## config.mk

```make
export PLATFORM = asap7
export DESIGN_NAME = ddr3_axi_wrcmd
export DESIGN_NICKNAME = d
export VERILOG_FILES = /design/src/rtl/ddr3_axi_wrcmd.sv
export SDC_FILE = /design/constraint.sdc
export NUM_CORES = 1
export LEC_CHECK = 0
export BUFFER_PORTS_ARGS = -buffer_cell BUFx3_ASAP7_75t_R
export CORE_UTILIZATION = 55
export CORNER = TC
export DETAILED_ROUTE_END_ITERATION = 10
export PLACE_DENSITY = 0.85
export SLEW_MARGIN = 20
export SYNTH_ARGS = -nofsm -noshare
export SYNTH_HDL_FRONTEND = slang
export SYNTH_SLANG_ARGS = --single-unit
```

## constraint.sdc

```tcl
# times in ps, capacitances in fF
create_clock -name clock -period 339 [get_ports clock]
set_input_delay 84.75 -clock clock [delete_from_list [all_inputs] [get_ports clock]]
set_output_delay 84.75 -clock clock [all_outputs]
set_load 2 [all_outputs]
```

## src/rtl/ddr3_axi_wrcmd.sv

```systemverilog
// AXI4 AW front-end: splits each burst into BL8 write requests for the DDR3 controller, one B per burst.
// Optional WRAP burst support is enabled by defining DDR3_AXI_WRAP_BURST_EN.
module ddr3_axi_wrcmd #(
    parameter int ADDRS = 25,
    parameter int REQID = 4
) (
    input  logic             clock,
    input  logic             reset,
    input  logic             axi_awvalid_i,
    output logic             axi_awready_o,
    input  logic [REQID-1:0] axi_awid_i,
    input  logic [ADDRS:0]   axi_awaddr_i,
    input  logic [7:0]       axi_awlen_i,
    input  logic [1:0]       axi_awburst_i,
    output logic             axi_bvalid_o,
    input  logic             axi_bready_i,
    output logic [REQID-1:0] axi_bid_o,
    output logic [1:0]       axi_bresp_o,
    output logic             mem_wrreq_o,
    output logic             mem_wrlst_o,
    input  logic             mem_wrack_i,
    input  logic             mem_wrerr_i,
    output logic [REQID-1:0] mem_wrtid_o,
    output logic [ADDRS-1:0] mem_wradr_o
);

    // state | meaning
    // IDLE  | awready high, waiting for an AW handshake
    // REQ   | presenting BL8 write requests until the last chunk is acked
    // RESP  | bvalid high, waiting for bready
    typedef enum logic [1:0] {
        IDLE = 2'd0,
        REQ  = 2'd1,
        RESP = 2'd2
    } state_t;

    localparam logic [1:0] RESP_OKAY   = 2'b00;
    localparam logic [1:0] RESP_SLVERR = 2'b10;

    state_t           r_state, w_state_nxt;
    logic             r_awready, w_awready_nxt;
    logic             r_bvalid, w_bvalid_nxt;
    logic [REQID-1:0] r_bid, w_bid_nxt;
    logic [1:0]       r_bresp, w_bresp_nxt;
    logic             r_wrreq, w_wrreq_nxt;
    logic             r_wrlst, w_wrlst_nxt;
    logic [REQID-1:0] r_wrtid, w_wrtid_nxt;
    logic [ADDRS-1:0] r_wradr, w_wradr_nxt;
    logic [ADDRS-1:0] r_mask, w_mask_nxt;
    logic [6:0]       r_count, w_count_nxt;
    logic             r_err, w_err_nxt;

    logic             w_aw_hs;
    logic             w_burst_ok;
    logic             w_legal;
    logic [ADDRS-1:0] w_mask_acc;
    logic [ADDRS-1:0] w_adr_inc;

    assign w_aw_hs = axi_awvalid_i & r_awready;

    // r_mask selects the address bits that wrap; all ones means a plain incrementing burst.
    always_comb begin
        w_burst_ok = 1'b0;
        w_mask_acc = '1;
        case (axi_awburst_i)
            2'b01: w_burst_ok = 1'b1;
`ifdef DDR3_AXI_WRAP_BURST_EN
            2'b10: begin
                w_burst_ok = (axi_awlen_i == 8'd3) || (axi_awlen_i == 8'd7) ||
                             (axi_awlen_i == 8'd15);
                w_mask_acc = {{(ADDRS-5){1'b0}}, axi_awlen_i[3:0], 1'b1};
            end
`endif
            default: w_burst_ok = 1'b0;
        endcase
    end

    assign w_legal = (axi_awaddr_i[3:0] == 4'd0) && (axi_awlen_i[1:0] == 2'b11) && w_burst_ok;

    assign w_adr_inc = (r_wradr & ~r_mask) |
                       ((r_wradr + {{(ADDRS-4){1'b0}}, 4'd8}) & r_mask);

    always_comb begin
        w_state_nxt = r_state;
        w_bvalid_nxt = r_bvalid;
        w_bid_nxt = r_bid;
        w_bresp_nxt = r_bresp;
        w_wrreq_nxt = r_wrreq;
        w_wrlst_nxt = r_wrlst;
        w_wrtid_nxt = r_wrtid;
        w_wradr_nxt = r_wradr;
        w_mask_nxt = r_mask;
        w_count_nxt = r_count;
        w_err_nxt = r_err;
        case (r_state)
            IDLE: begin
                if (w_aw_hs) begin
                    w_wrtid_nxt = axi_awid_i;
                    w_wradr_nxt = axi_awaddr_i[ADDRS:1];
                    w_mask_nxt = w_mask_acc;
                    w_count_nxt = {1'b0, axi_awlen_i[7:2]} + 7'd1;
                    if (w_legal) begin
                        w_state_nxt = REQ;
                        w_wrreq_nxt = 1'b1;
                        w_wrlst_nxt = (axi_awlen_i[7:2] == 6'd0);
                    end else begin
                        w_state_nxt = RESP;
                        w_err_nxt = 1'b1;
                        w_bvalid_nxt = 1'b1;
                        w_bid_nxt = axi_awid_i;
                        w_bresp_nxt = RESP_SLVERR;
                    end
                end
            end
            REQ: begin
                if (mem_wrack_i) begin
                    w_err_nxt = r_err | mem_wrerr_i;
                    if (r_count == 7'd1) begin
                        w_state_nxt = RESP;
                        w_wrreq_nxt = 1'b0;
                        w_wrlst_nxt = 1'b0;
                        w_bvalid_nxt = 1'b1;
                        w_bid_nxt = r_wrtid;
                        w_bresp_nxt = (r_err | mem_wrerr_i) ? RESP_SLVERR : RESP_OKAY;
                    end else begin
                        w_count_nxt = r_count - 7'd1;
                        w_wradr_nxt = w_adr_inc;
                        w_wrlst_nxt = (r_count == 7'd2);
                    end
                end
            end
            RESP: begin
                if (axi_bready_i) begin
                    w_state_nxt = IDLE;
                    w_bvalid_nxt = 1'b0;
                    w_bresp_nxt = RESP_OKAY;
                    w_err_nxt = 1'b0;
                end
            end
            default: w_state_nxt = IDLE;
        endcase
        w_awready_nxt = (w_state_nxt == IDLE);
    end

    always_ff @(posedge clock) begin
        if (reset) begin
            r_state <= IDLE;
        end else begin
            r_state <= w_state_nxt;
        end
    end

    always_ff @(posedge clock) begin
        if (reset) begin
            r_awready <= 1'b0;
            r_bvalid <= 1'b0;
            r_bid <= '0;
            r_bresp <= RESP_OKAY;
            r_wrreq <= 1'b0;
            r_wrlst <= 1'b0;
            r_wrtid <= '0;
            r_wradr <= '0;
            r_mask <= '1;
            r_count <= '0;
            r_err <= 1'b0;
        end else begin
            r_awready <= w_awready_nxt;
            r_bvalid <= w_bvalid_nxt;
            r_bid <= w_bid_nxt;
            r_bresp <= w_bresp_nxt;
            r_wrreq <= w_wrreq_nxt;
            r_wrlst <= w_wrlst_nxt;
            r_wrtid <= w_wrtid_nxt;
            r_wradr <= w_wradr_nxt;
            r_mask <= w_mask_nxt;
            r_count <= w_count_nxt;
            r_err <= w_err_nxt;
        end
    end

    assign axi_awready_o = r_awready;
    assign axi_bvalid_o = r_bvalid;
    assign axi_bid_o = r_bid;
    assign axi_bresp_o = r_bresp;
    assign mem_wrreq_o = r_wrreq;
    assign mem_wrlst_o = r_wrlst;
    assign mem_wrtid_o = r_wrtid;
    assign mem_wradr_o = r_wradr;

endmodule

```

# --- Yosys cells after proc, flatten, opt, wreduce, memory -nomap -nowiden ---
# Index checks and enable logic that the tools add are counted.
totals:
  register_bits: 49
  latchBits: 0
  mem_bits_rw: 0
  romBits: 0
  output_inout_bits: 39
  wordCells: 89
  memories: 0
op_classes:
  n_addsub: 3
  mul: 0
  div_mod_pow: 0
  n_lt_le_gt_ge: 0
  eq_ne: 13
  n_shift: 0
  mux: 45
  bitwise_logic: 2
  n_reduce_logical: 15
op_table:
  columns: ["cell", "n"]
  rows:
  - ["$mux 25", 3]
  - ["$pmux 25 s2", 1]
  - ["$add 25x4->25 const B", 1]
  - ["$mux 2", 11]
  - ["$mux 7", 3]
  - ["$mux 4", 4]
  - ["$mux 1", 15]
  - ["$reduce_and 5->1", 3]
  - ["$ne 2x2->1 const B", 7]
  - ["$pmux 7 s2", 1]
  - ["$pmux 2 s3", 2]
  - ["$pmux 4 s2", 1]
  - ["$reduce_and 4->1", 2]
  - ["$add 6x1->7 const B", 1]
  - ["$eq 7x1->1 const B", 1]
  - ["$eq 7x2->1 const B", 1]
  - ["$sub 7x1->7 const B", 1]
  - ["$logic_not 6->1", 1]
  - ["$pmux 1 s3", 2]
  - ["$reduce_and 6->1", 1]
  - ["$eq 2x1->1 const B", 2]
  - ["$eq 2x2->1 const B", 2]
  - ["$logic_not 2->1", 2]
  - ["$logic_not 4->1", 1]
  - ["other kinds (7)", 9]

# --- Depth between registers and ports, before layout ---
# Gate-level depths: netlist (run 1).
logic_depth:
  depth_word: 7
  depth_mapped: 8
  depth_no_buf: 5

# --- Least setup slack after synthesis (run 1) ---
# OpenSTA, ideal clock, no wires.
synth_path:
  kind: "reg2reg"
  from: "reg r_count[5]"
  to: "reg r_wradr[12] (netlist: mem_wradr_o[12])"
  arrival_time_ps: 259.0
  required_ps: 318.9
  slack_ps: 59.9
  path_stages_with_launch: 7
  path_cell_list: "DFFHQNx1 > AND5x1 > AND5x1 > AO21x2 > BUFx3 > AO21x1 > OA211x2"
synth_via:
  elab_chain_cells: 3
synth_rtl:
  columns: ["element", "line_no", "rtl"]
  rows:
  - ["from (decl)", "50", "logic [6:0] r_count, w_count_nxt;"]
  - ["from (signal assigned)", "176", "r_count <= w_count_nxt;"]
  - ["$eq 7x1->1", "118", "if (r_count == 7'd1) begin"]
  - ["$ne 2x2->1 (no source line)", null, null]
  - ["$reduce_and 4->1 (no source line)", null, null]
  - ["to (signal assigned)", "174", "r_wradr <= w_wradr_nxt;"]
  - ["to (decl)", "48", "logic [ADDRS-1:0] r_wradr, w_wradr_nxt;"]
# No other way between the ends.
# A chain may end at the register's enable or synchronous reset.

# --- Final worst setup path (run 1) ---
layout_path:
  from: "reg r_state[1]"
  to: "reg r_wradr[22] (netlist: mem_wradr_o[22])"
layout_via:
  elab_chain_cells: 3
  word_cells_on_any_way: 8
layout_rtl:
  columns: ["element", "line_no", "rtl"]
  rows:
  - ["from (decl)", "40", "state_t r_state, w_state_nxt;"]
  - ["from (signal assigned)", "149", "r_state <= w_state_nxt;"]
  - ["$eq 2x1->1 or $logic_not 2->1 (tied branches)", "95", "case (r_state)"]
  - ["$ne 2x2->1 (no source line) or $reduce_bool 2->1 (tied branches)", null, null]
  - ["$reduce_and 4->1 (no source line)", null, null]
# Several ways; a longest one is shown, not always the timed one.

==> results_dict.tcl, run 1 <==
set metrics [dict create \
    run_status "finished, final reports clean" \
    relSlewSlack_pct 68.7 \
    fillers 419 \
    vdd_drop_max_uv 2400 \
    die_width_um 11.1 \
    power.density_mw_per_mm2 7390 \
    end_kind "register" \
    hp-start "axi_bready_i" \
    postCtsSetupBuffers 0 \
    ant_nets 0 \
    vias 3902 \
    dieHeight_um 11.1 \
    viasPerCell 7.35 \
    rsz0062_at_grt "no" \
    p_sw_uw 112 \
    p_int_uw 291 \
    fin_skew_ps 7.00 \
    grt_pass1_wl_mm 1.61 \
    final_cell_mix "BUFx3 (95), INVx1 (58), AO21x1 (53)" \
    drive_gt1_share_pct 35.9 \
    yosysSeqAreaShare_pct 31.1 \
    multi_input_area_um2 26.4 \
    swShare_pct 27.8 \
    wire_per_inst_um 1.85 \
    globalRoute.totalOverflow 0 \
    cp_slowest_cell "DFFHQNx1" \
    worst_pin_slew_ps 100 \
    cts_resized 0 \
    worstPathArrival_ps 357 \
    drt_iter0_drc 84 \
    syn_nets 433 \
    drv_cap 0 \
    gp_congestion 0.543 \
    p_leak_uw 0.0510 \
    synth_area_um2 45.1 \
    nets 510 \
    setup-violations-final 0 \
    antennaDiodeCount 0 \
    setup_tns_ps 0 \
    path_clk_slew_ps 49 \
    seq_area_um2 14.0 \
    fp.coreArea_um2 80.4 \
    io_pins 85 \
    port_buffers 83 \
    comb_power_share_pct 23.9 \
    drc 0 \
    clockRootBuffer "BUFx2" \
    ys.flop_type "DFFHQNx1" \
    grtUsageTotal_pct 9.80 \
    die_area_um2 122 \
    cts_tree "built" \
    clkLatencyLatePin_ps 59 \
    std_cell_rows 33 \
    worstPathMaxFanout 25 \
    postSynthCellCount 387 \
    cp.required_ps 381 \
    h-tree-depth 2 \
    grt_pass1_vias 3753 \
    cts_sinks 48 \
    fin_util_pct 67.8 \
    cts_hold_buf 0 \
    timing.final.crit_period_ps 315 \
    rr_startpoint "r_state[1]" \
    post-dp-hpwl_um 743 \
    timing.fmax_mhz 3180 \
    crit_type "register to register" \
    path_cells "INVx1 -> OR3x1 -> AO21x2 -> OR4x1 -> AOI21x1" \
    dr.pass1.iters 3 \
    grt_max_degree 35 \
    cts_buffer_depth 2 \
    critPathMaxStageDelay_ps 94 \
    finalHoldViolations 0 \
    syn_area_per_cell_um2 0.116 \
    final_common_cell "BUFx3" \
    syn2layout_area_growth_pct 20.9 \
    routed_wl_um 985 \
    postSynth.asyncResetShare_pct 0 \
    min_path_type "input port to register" \
    setup.worst_path.start "r_state[1]" \
    synthDistinctLibCells 34 \
    synth_seq_cells 48 \
    maxSlewViolCount 0 \
    power_frac_clock_pct 28.5 \
    ys.warnings.count 1 \
    cts_buffers 5 \
    initial_core_util_pct 56.1 \
    seq_power_share_pct 47.6 \
    fin_crit_sh_pct 92.8 \
    cp-start-kind "register" \
]
[cell usage after synthesis (3+ instances only)]
master	instances	share of area, %
BUFx2	21	3.4
AOI221x1	4	1.8
XNOR2x2	4	1.4
OA211x2	24	6.2
AO21x1	53	10
DFFHQNx1	48	31
AND4x1	6	1.4
BUFx3	3	0.58
NAND2x1	25	4.9
OR5x1	7	1.8
AOI21x1	16	4.1
AO22x1	3	0.87
OR2x2	11	2.1
AND3x1	4	0.78
OA21x2	10	2.3
AO32x1	9	2.3
AND5x1	4	1.0
NOR2x1	7	1.4
INVx1	58	5.6
OR3x1	26	5.0
OR4x1	11	2.5
OAI21x1	9	2.3
AND2x2	9	1.7
[state kept, by name (all words and copies together), names as in the netlist]
| signal | cells |
|---|---|
| r_err | 1 |
| mem_wrreq_o | 1 |
| r_count | 7 |
| mem_wrlst_o | 1 |
| axi_bvalid_o | 1 |
| mem_wradr_o | 25 |
| r_state | 2 |
| axi_awready_o | 1 |
| axi_bid_o | 4 |
| mem_wrtid_o | 4 |
| axi_bresp_o | 1 |
[logic make-up (layout without fill, tap and decap cells)]
family / Yosys count / count (layout) / synth area share, %
simple gates: 112 / 112 / 23.3
other cells: 1 / 1 / 0.0971
xor+xnor: 5 / 5 / 1.78
compound gates: 137 / 137 / 33.5
flops: 48 / 48 / 31.1
buf+inv: 84 / 162 / 10.2
[critical path, delay by kind of cell (launching register included)]
kind,cells,cell delay [ps]
and+or+nand+nor,2,100
AOI/OAI and AO/OA,2,78
DFF,1,94
buffers and inverters,1,23
[cell type report]
class	count	area share (%)
sequential	48	25.7
clock inverter	1	0.134
multi-input combinational	254	48.5
tie	1	0.0803
clock buffer	7	1.85
timing repair buffer	96	15.5
tap	66	3.53
inverter	58	4.66
[routing by layer]
layer  GRT usage (%)  vias to the layer above  wire (um)
M7                 0                        -          0
M6                 0                        0          0
M5              3.55                        0         49
M4              2.07                       62         97
M3              20.0                      298        481
M2              22.1                     2016        356
M1                 -                     1526          -
[power groups by stage]
stage                     sequential (uW)  combinational, uW  clock, uW
after floorplan                       198               64.2          0
after global placement                199               95.1          0
after detailed placement              199               95.8          0
after CTS                             191               96.1        115
after global routing                  192                100        120
final                                 192               96.1        115
[metrics by stage]
stage / setup slack (ps) / power (uW) / instances / cell area, um^2 / hold WS (ps)
finish: 24.5 / 402 / 531 / 54.5 / 35.0
global route: 16.6 / 412 / 531 / 54.5 / 33.7
CTS: 29.2 / 403 / 531 / 54.5 / 35.6
detailed placement: 34.4 / 295 / 523 / 53.4 / 58.7
global placement: 39.3 / 294 / 523 / 53.4 / 58.7
floorplan: 59.9 / 262 / 387 / 45.1 / 55.8
[worst paths after layout]
check / endpoint / slack [ps] / cells past startpoint
max reg2reg: mem_wradr_o[22] / 24 / 5
min: axi_bvalid_o / 35 / 2
max: mem_wradr_o[22] / 24 / 5
min reg2reg: axi_bvalid_o / 57 / 1
No activity file was read; power rests on OpenSTA's default activity.
==> inputs of run 2 (changes only) <==
Settings changed: ABC_AREA set to 1, CORE_MARGIN set to 1, CORE_UTILIZATION 55 to 56.
==> run 2 against run 1 <==
  * Synthesized area up 15%
  * Final cell count increased by 13%
  * Largest cell class unchanged
  * Largest power group unchanged
  * Count of clock-buffer cells in the layout stayed put
  * First-iteration DRC count down 40%
  * Combinational power increased by 23%
  * Via count increased by 1.0%
  * Synthesized cell count up 17%
  * Clock power shrank 25%
  * Register-to-register slack gained 12 ps
  * Worst hold slack better by 5.4 ps
  * Design area rose by 12%
==> results_dict.tcl, run 2 <==
set metrics [dict create \
    run_status "finished, final reports clean" \
    place_ws_ps 32.7 \
    cp-start-kind "register" \
    power.density_mw_per_mm2 6500 \
    synth_seq_cells 48 \
    worst_pin_slew_ps 112 \
    nets 576 \
    synthTopCellsByArea "DFFHQNx1 (27%), AOI21x1 (10%), NOR2x1 (9.8%)" \
    routed_wl_mm 1.00 \
    timing.final.crit_period_ps 303 \
    vdd_drop_max_uv 3060 \
    cts_hold_buf 0 \
    fin_ws_ps 36.3 \
    grt_pass1_wl_mm 1.70 \
    std_cell_rows 35 \
    die_width_um 11.6 \
    ant_nets 0 \
    cts_resized 0 \
    maxSlewViolCount 0 \
    holdWs_ps 40.4 \
    cp.required_ps 400 \
    initial_core_util_pct 57.3 \
    seq_area_um2 14.0 \
    setup-violations-final 0 \
    synthTopCellsByCount "INVx1 (61), NOR2x1 (58), NAND2x1 (57)" \
    h-tree-depth 2 \
    end_kind "register" \
    crit_type "register to register" \
    worstPathArrival_ps 364 \
    multi_input_area_um2 33.2 \
    synth_top_area_share_pct 27.0 \
    drt_iter0_drc 50 \
    fin_crit_sh_pct 89.3 \
    synth_comb_area_leader "simple AND/OR/NAND/NOR gates" \
    port_buffers 83 \
    cts_sinks 48 \
    vias 3942 \
    postSynthCellCount 453 \
    yosysMostFrequentCell "INVx1" \
    ys.warnings.count 1 \
    ys.flop_type "DFFHQNx1" \
    top_usage_layer "M2" \
    largest_register_ffs 25 \
    grt_use_m2_pct 20.7 \
    antennaDiodeCount 0 \
    cts_buffers 5 \
    yosys.area.top_type "DFFHQNx1" \
    yosysSeqAreaShare_pct 27.0 \
    syn2layout_area_growth_pct 17.7 \
    synthAdderAreaFrac_pct 0 \
    drv_cap 0 \
    fp.coreArea_um2 90.3 \
    synth_area_um2 51.8 \
    wire_per_inst_um 1.67 \
    final_common_cell "BUFx3" \
    relSlewSlack_pct 64.9 \
    synth_compound_area_share_pct 30.0 \
    use_m4_pct 2.13 \
    syn_area_per_cell_um2 0.114 \
    grtUsagem3_pct 19.6 \
    grt_pass1_vias 3887 \
    finalHoldViolations 0 \
    rsz0062_at_grt "no" \
    io_pins 85 \
    die_area_um2 135 \
    path_clk_slew_ps 45 \
    globalRoute.totalOverflow 0 \
    grt_max_degree 46 \
    drc 0 \
    clkLatencyLatePin_ps 57 \
    postCtsSetupBuffers 0 \
    cts_tree "built" \
    drive_gt1_share_pct 29.4 \
    cts_buffer_depth 2 \
    viasPerCell 6.56 \
    syn_nets 499 \
    setup_tns_ps 0 \
    fin_skew_ps 7.22 \
    clockRootBuffer "BUFx2" \
    yosys.area_share.simple_pct 32.2 \
    p_leak_uw 0.0533 \
    timing.fmax_mhz 3300 \
    fillers 519 \
    synth-xor-area-share_pct 1.86 \
    min_path_type "input port to register" \
    dieHeight_um 11.6 \
    worstPathMaxFanout 45 \
    final_cell_mix "BUFx3 (87), INVx1 (61), NOR2x1 (58)" \
    post-dp-hpwl_um 777 \
    dr.pass1.iters 2 \
    gp_congestion 0.552 \
    synthDistinctLibCells 29 \
    postSynth.asyncResetShare_pct 0 \
    grtUsageTotal_pct 9.38 \
]
-- run 2: cell types whose count changed in the layout (fill, tap and decap cells not counted), moves of 17 or more --
| cell | before | now |
|---|---|---|
| AO21x1 | 53 | 29 |
| OAI21x1 | 9 | 30 |
| OA21x2 | 10 | 27 |
| NOR2x1 | 7 | 58 |
| AOI21x1 | 16 | 46 |
| OR3x1 | 26 | 2 |
| NAND2x1 | 25 | 57 |
| OA211x2 | 24 | 0 |
-- run 2: path summary, 6_finish.rpt --
path | cells past startpoint | startpoint | slack, ps | end
setup / recovery | 7 | r_state[1] | 36 | axi_bid_o[1]
hold / removal | 3 | axi_awaddr_i[7] | 40 | mem_wradr_o[6]
setup reg to reg | 7 | r_state[1] | 36 | axi_bid_o[1]
hold reg to reg | 1 | axi_bvalid_o | 51 | axi_bvalid_o
-- run 2: through the flow --
step | instances | utilization (%) | area, um^2 | power (uW)
after floorplan | 453 | - | 51.8 | 285
after global placement | 593 | 66.7 | 60.2 | 317
after detailed placement | 593 | 66.7 | 60.2 | 318
after CTS | 601 | 67.4 | 60.9 | 398
after global routing | 601 | 67.4 | 60.9 | 408
final | 601 | 67.4 | 60.9 | 396
-- run 2: routing by layer --
metal  part of all wire, %  routed length [um]
M2                      38                 385
M3                      49                 494
M4                     7.8                  78
M5                     4.6                  46
M6                       0                   0
M7                       0                   0
-- run 2: cell type report --
| type | count | area share [%] |
|---|---|---|
| Multi-Input combinational cell | 319 | 54.4 |
| Sequential cell | 48 | 23.0 |
| Timing Repair Buffer | 90 | 13.2 |
| Inverter | 65 | 4.79 |
| Tap cell | 70 | 3.35 |
| Clock buffer | 7 | 1.05 |
| Clock inverter | 1 | 0.120 |
| Tie cell | 1 | 0.0718 |
-- run 2: power breakdown --
| part | switching (uW) | internal [uW] | leakage (uW) |
|---|---|---|---|
| Clock | 54.1 | 31.6 | 0.000793 |
| Combinational | 62.9 | 54.6 | 0.0418 |
| Sequential | 10.1 | 183 | 0.0107 |
| Total | 127 | 269 | 0.0533 |
-- run 2: kinds of logic after synthesis --
family | after synthesis
AOI/OAI and AO/OA | 140
buffers and inverters | 85
and+or+nand+nor | 173
xor gates and xnor gates | 6
other | 1
DFF | 48
-- run 2: critical path, cell delays in order (launching register included) --
cell and delay [ps]:
DFFHQNx1 75, INVx2 20, NOR2x2 15, BUFx6f 41, NAND2x1 68, OAI21x1 48, OAI21x1 23, AOI21x1 13
==> inputs of run 3 (changes only) <==
--- a/config.mk
+++ b/config.mk
@@ -8,4 +8,5 @@
 export ABC_AREA = 1
 export BUFFER_PORTS_ARGS = -buffer_cell BUFx3_ASAP7_75t_R
+export CORE_ASPECT_RATIO = 0.9
 export CORE_MARGIN = 1
 export CORE_UTILIZATION = 56
--- a/constraint.sdc
+++ b/constraint.sdc
@@ -3,3 +3,3 @@
 set_input_delay 84.75 -clock clock [delete_from_list [all_inputs] [get_ports clock]]
 set_output_delay 84.75 -clock clock [all_outputs]
-set_load 2 [all_outputs]
+set_load 10 [all_outputs]
==> run 3 against run 2 <==
  * Register-to-register slack lost 9 ps
  * Wire length grew 1.0%
  * Utilization up 0.54 points
  * Non-clock buffer count increased by 1
  * Final cell count shrank 0.50%
  * Global-route usage is 0.11 points higher
  * Count of clock-buffer cells in the layout rose by 1
  * Total power grew 13%
  * Via count grew 0.74%
  * Flip-flop and latch count unchanged
  * Clock power up 27%
  * Setup slack got worse by 8.9 ps
  * Critical path type unchanged
  * Highest routed layer unchanged
==> results_dict.tcl, run 3 (same netlist as run 2, synthesis figures left out) <==
set metrics [dict create \
    finalInstanceArea_um2 61.2 \
    whs_endpoint "mem_wrreq_o" \
    r2r_end "mem_wradr_o[19]" \
    drt_iter0_drc 40 \
    viasPerCell 6.64 \
    grtUsageTotal_pct 9.49 \
    path_clk_slew_ps 46 \
    worst_pin_slew_ps 113 \
    vdd_drop_max_uv 3350 \
    std_cell_rows 33 \
    timing.final.crit_period_ps 312 \
    die_width_um 12.1 \
    globalRoute.totalOverflow 0 \
    rsz0062_at_grt "no" \
    critPathTopFamily "simple AND/OR/NAND/NOR gates" \
    final_cell_mix "BUFx3 (88), INVx1 (61), NOR2x1 (58)" \
    grt_pass1_vias 3813 \
    power.density_mw_per_mm2 7320 \
    hp-start "mem_wrack_i" \
    total_power_uw 448 \
    final_common_cell "BUFx3" \
    cts_hold_buf 0 \
    cp-start-kind "register" \
    drc 0 \
    grt_pass1_wl_mm 1.69 \
    min_path_type "input port to register" \
    setup_tns_ps 0 \
    routed_wl_mm 1.01 \
    path_cells "NOR2x1 -> NAND2x1 -> NOR2x1 -> NAND2x1 -> NOR2x1 -> OAI21x1 -> NAND2x1 -> AOI21x1" \
    vias 3971 \
    gp_congestion 0.565 \
    grt_max_degree 46 \
    post-dp-hpwl_um 792 \
    whs_path_depth 2 \
    dpl_cell_area_um2 60.2 \
    port_buffers 83 \
    regToRegSetupSlack_ps 27 \
    clockRootBuffer "BUFx2" \
    ant_nets 0 \
    h-tree-depth 2 \
    dieHeight_um 11.1 \
    postCtsSetupBuffers 0 \
    power_frac_clock_pct 24.2 \
    comb_power_share_pct 32.6 \
    p_sw_uw 157 \
    nets 577 \
    io_pins 85 \
    maxSlewViolCount 0 \
    run_status "finished, final reports clean" \
    cts_resized 0 \
    m4_length_um 92 \
    rr_worst_depth 8 \
    worstPathArrival_ps 353 \
    end_kind "register" \
    syn2layout_area_growth_pct 18.1 \
    fin_crit_sh_pct 91.9 \
    rr_startpoint "mem_wradr_o[3]" \
    cp.required_ps 381 \
    m3WireLength_um 476 \
    cts_tree "built" \
    antennaDiodeCount 0 \
    fp.coreArea_um2 90.0 \
    finalHoldViolations 0 \
    die_area_um2 135 \
    crit_type "register to register" \
    seq_power_share_pct 43.1 \
    clkLatencyLatePin_ps 59 \
    cp.buffers_inverters 0 \
    p_leak_uw 0.0540 \
    drive_gt1_share_pct 29.5 \
    critPathMaxStageDelay_ps 74 \
    cts_sinks 48 \
    m2_length_um 391 \
    dr.pass1.iters 3 \
    timing.fmax_mhz 3210 \
    swShare_pct 35.2 \
    setup.worst_path.start "mem_wradr_o[3]" \
    largest_register_ffs 25 \
    wire_per_inst_um 1.70 \
    p_int_uw 290 \
    relSlewSlack_pct 64.6 \
    initial_core_util_pct 57.5 \
    cts_buffer_depth 2 \
    drv_cap 0 \
    fillers 485 \
    cp_slowest_cell "DFFHQNx1" \
    cts_buffers 5 \
    fin_skew_ps 6.52 \
    worstPathMaxFanout 8 \
    setup-violations-final 0 \
    fin_util_pct 68.0 \
]
[run 3: cell count changes in the layout (fill, tap and decap cells not counted), sizes merged]
cell  delta
INV      -1
BUF      +2
[run 3: metrics by stage]
step	setup WS [ps]	cells	hold WS [ps]
6_report	27.3	598	37.5
5_1_grt	20.2	598	36.0
4_1_cts	35.6	598	37.1
3_3_place_gp	46.6	590	53.1
3_5_place_dp	42.3	590	53.9
2_1_floorplan	33.9	453	51.4
[run 3: worst reg2reg max path, stage delays in order (launching register included)]
cell      delay, ps
DFFHQNx1         74
NOR2x1           31
NAND2x1          25
NOR2x1           24
NAND2x1          61
NOR2x1           32
OAI21x1          23
NAND2x1          13
AOI21x1          13
[run 3: layer usage]
metal | track usage, % | vias up | part of all wire, %
M7 | 0 | - | 0
M6 | 0 | 0 | 0
M5 | 3.49 | 0 | 5.3
M4 | 2.52 | 66 | 9.1
M3 | 18.8 | 241 | 47
M2 | 21.3 | 2048 | 39
M1 | - | 1616 | -
[run 3: how the worst max path moves through the flow]
stage / endpoint / cells after the start / slack [ps]
detailed placement: mem_wradr_o[4] / 8 / 42
floorplan: mem_wradr_o[8] / 9 / 34
CTS: mem_wradr_o[19] / 8 / 36
global route: mem_wradr_o[9] / 8 / 20
global placement: mem_wradr_o[4] / 8 / 47
finish: mem_wradr_o[19] / 8 / 27
[run 3: power groups by stage]
| stage | sequential (uW) | combinational (uW) | clock (uW) |
|---|---|---|---|
| after floorplan | 199 | 114 | 0 |
| after global placement | 201 | 145 | 0 |
| after detailed placement | 201 | 146 | 0 |
| after CTS | 193 | 147 | 108 |
| after global routing | 194 | 152 | 113 |
| final | 193 | 146 | 109 |
[run 3: layout make-up]
type	count	area [um^2]	share of cell area, %
clock buffers	8	0.991	1.62
inverters	65	2.92	4.77
multi-input cells	319	33.2	54.2
flip-flops and latches	48	14.0	22.9
well taps	66	1.92	3.15
tie cells	1	0.0437	0.0715
repair buffers	91	8.14	13.3
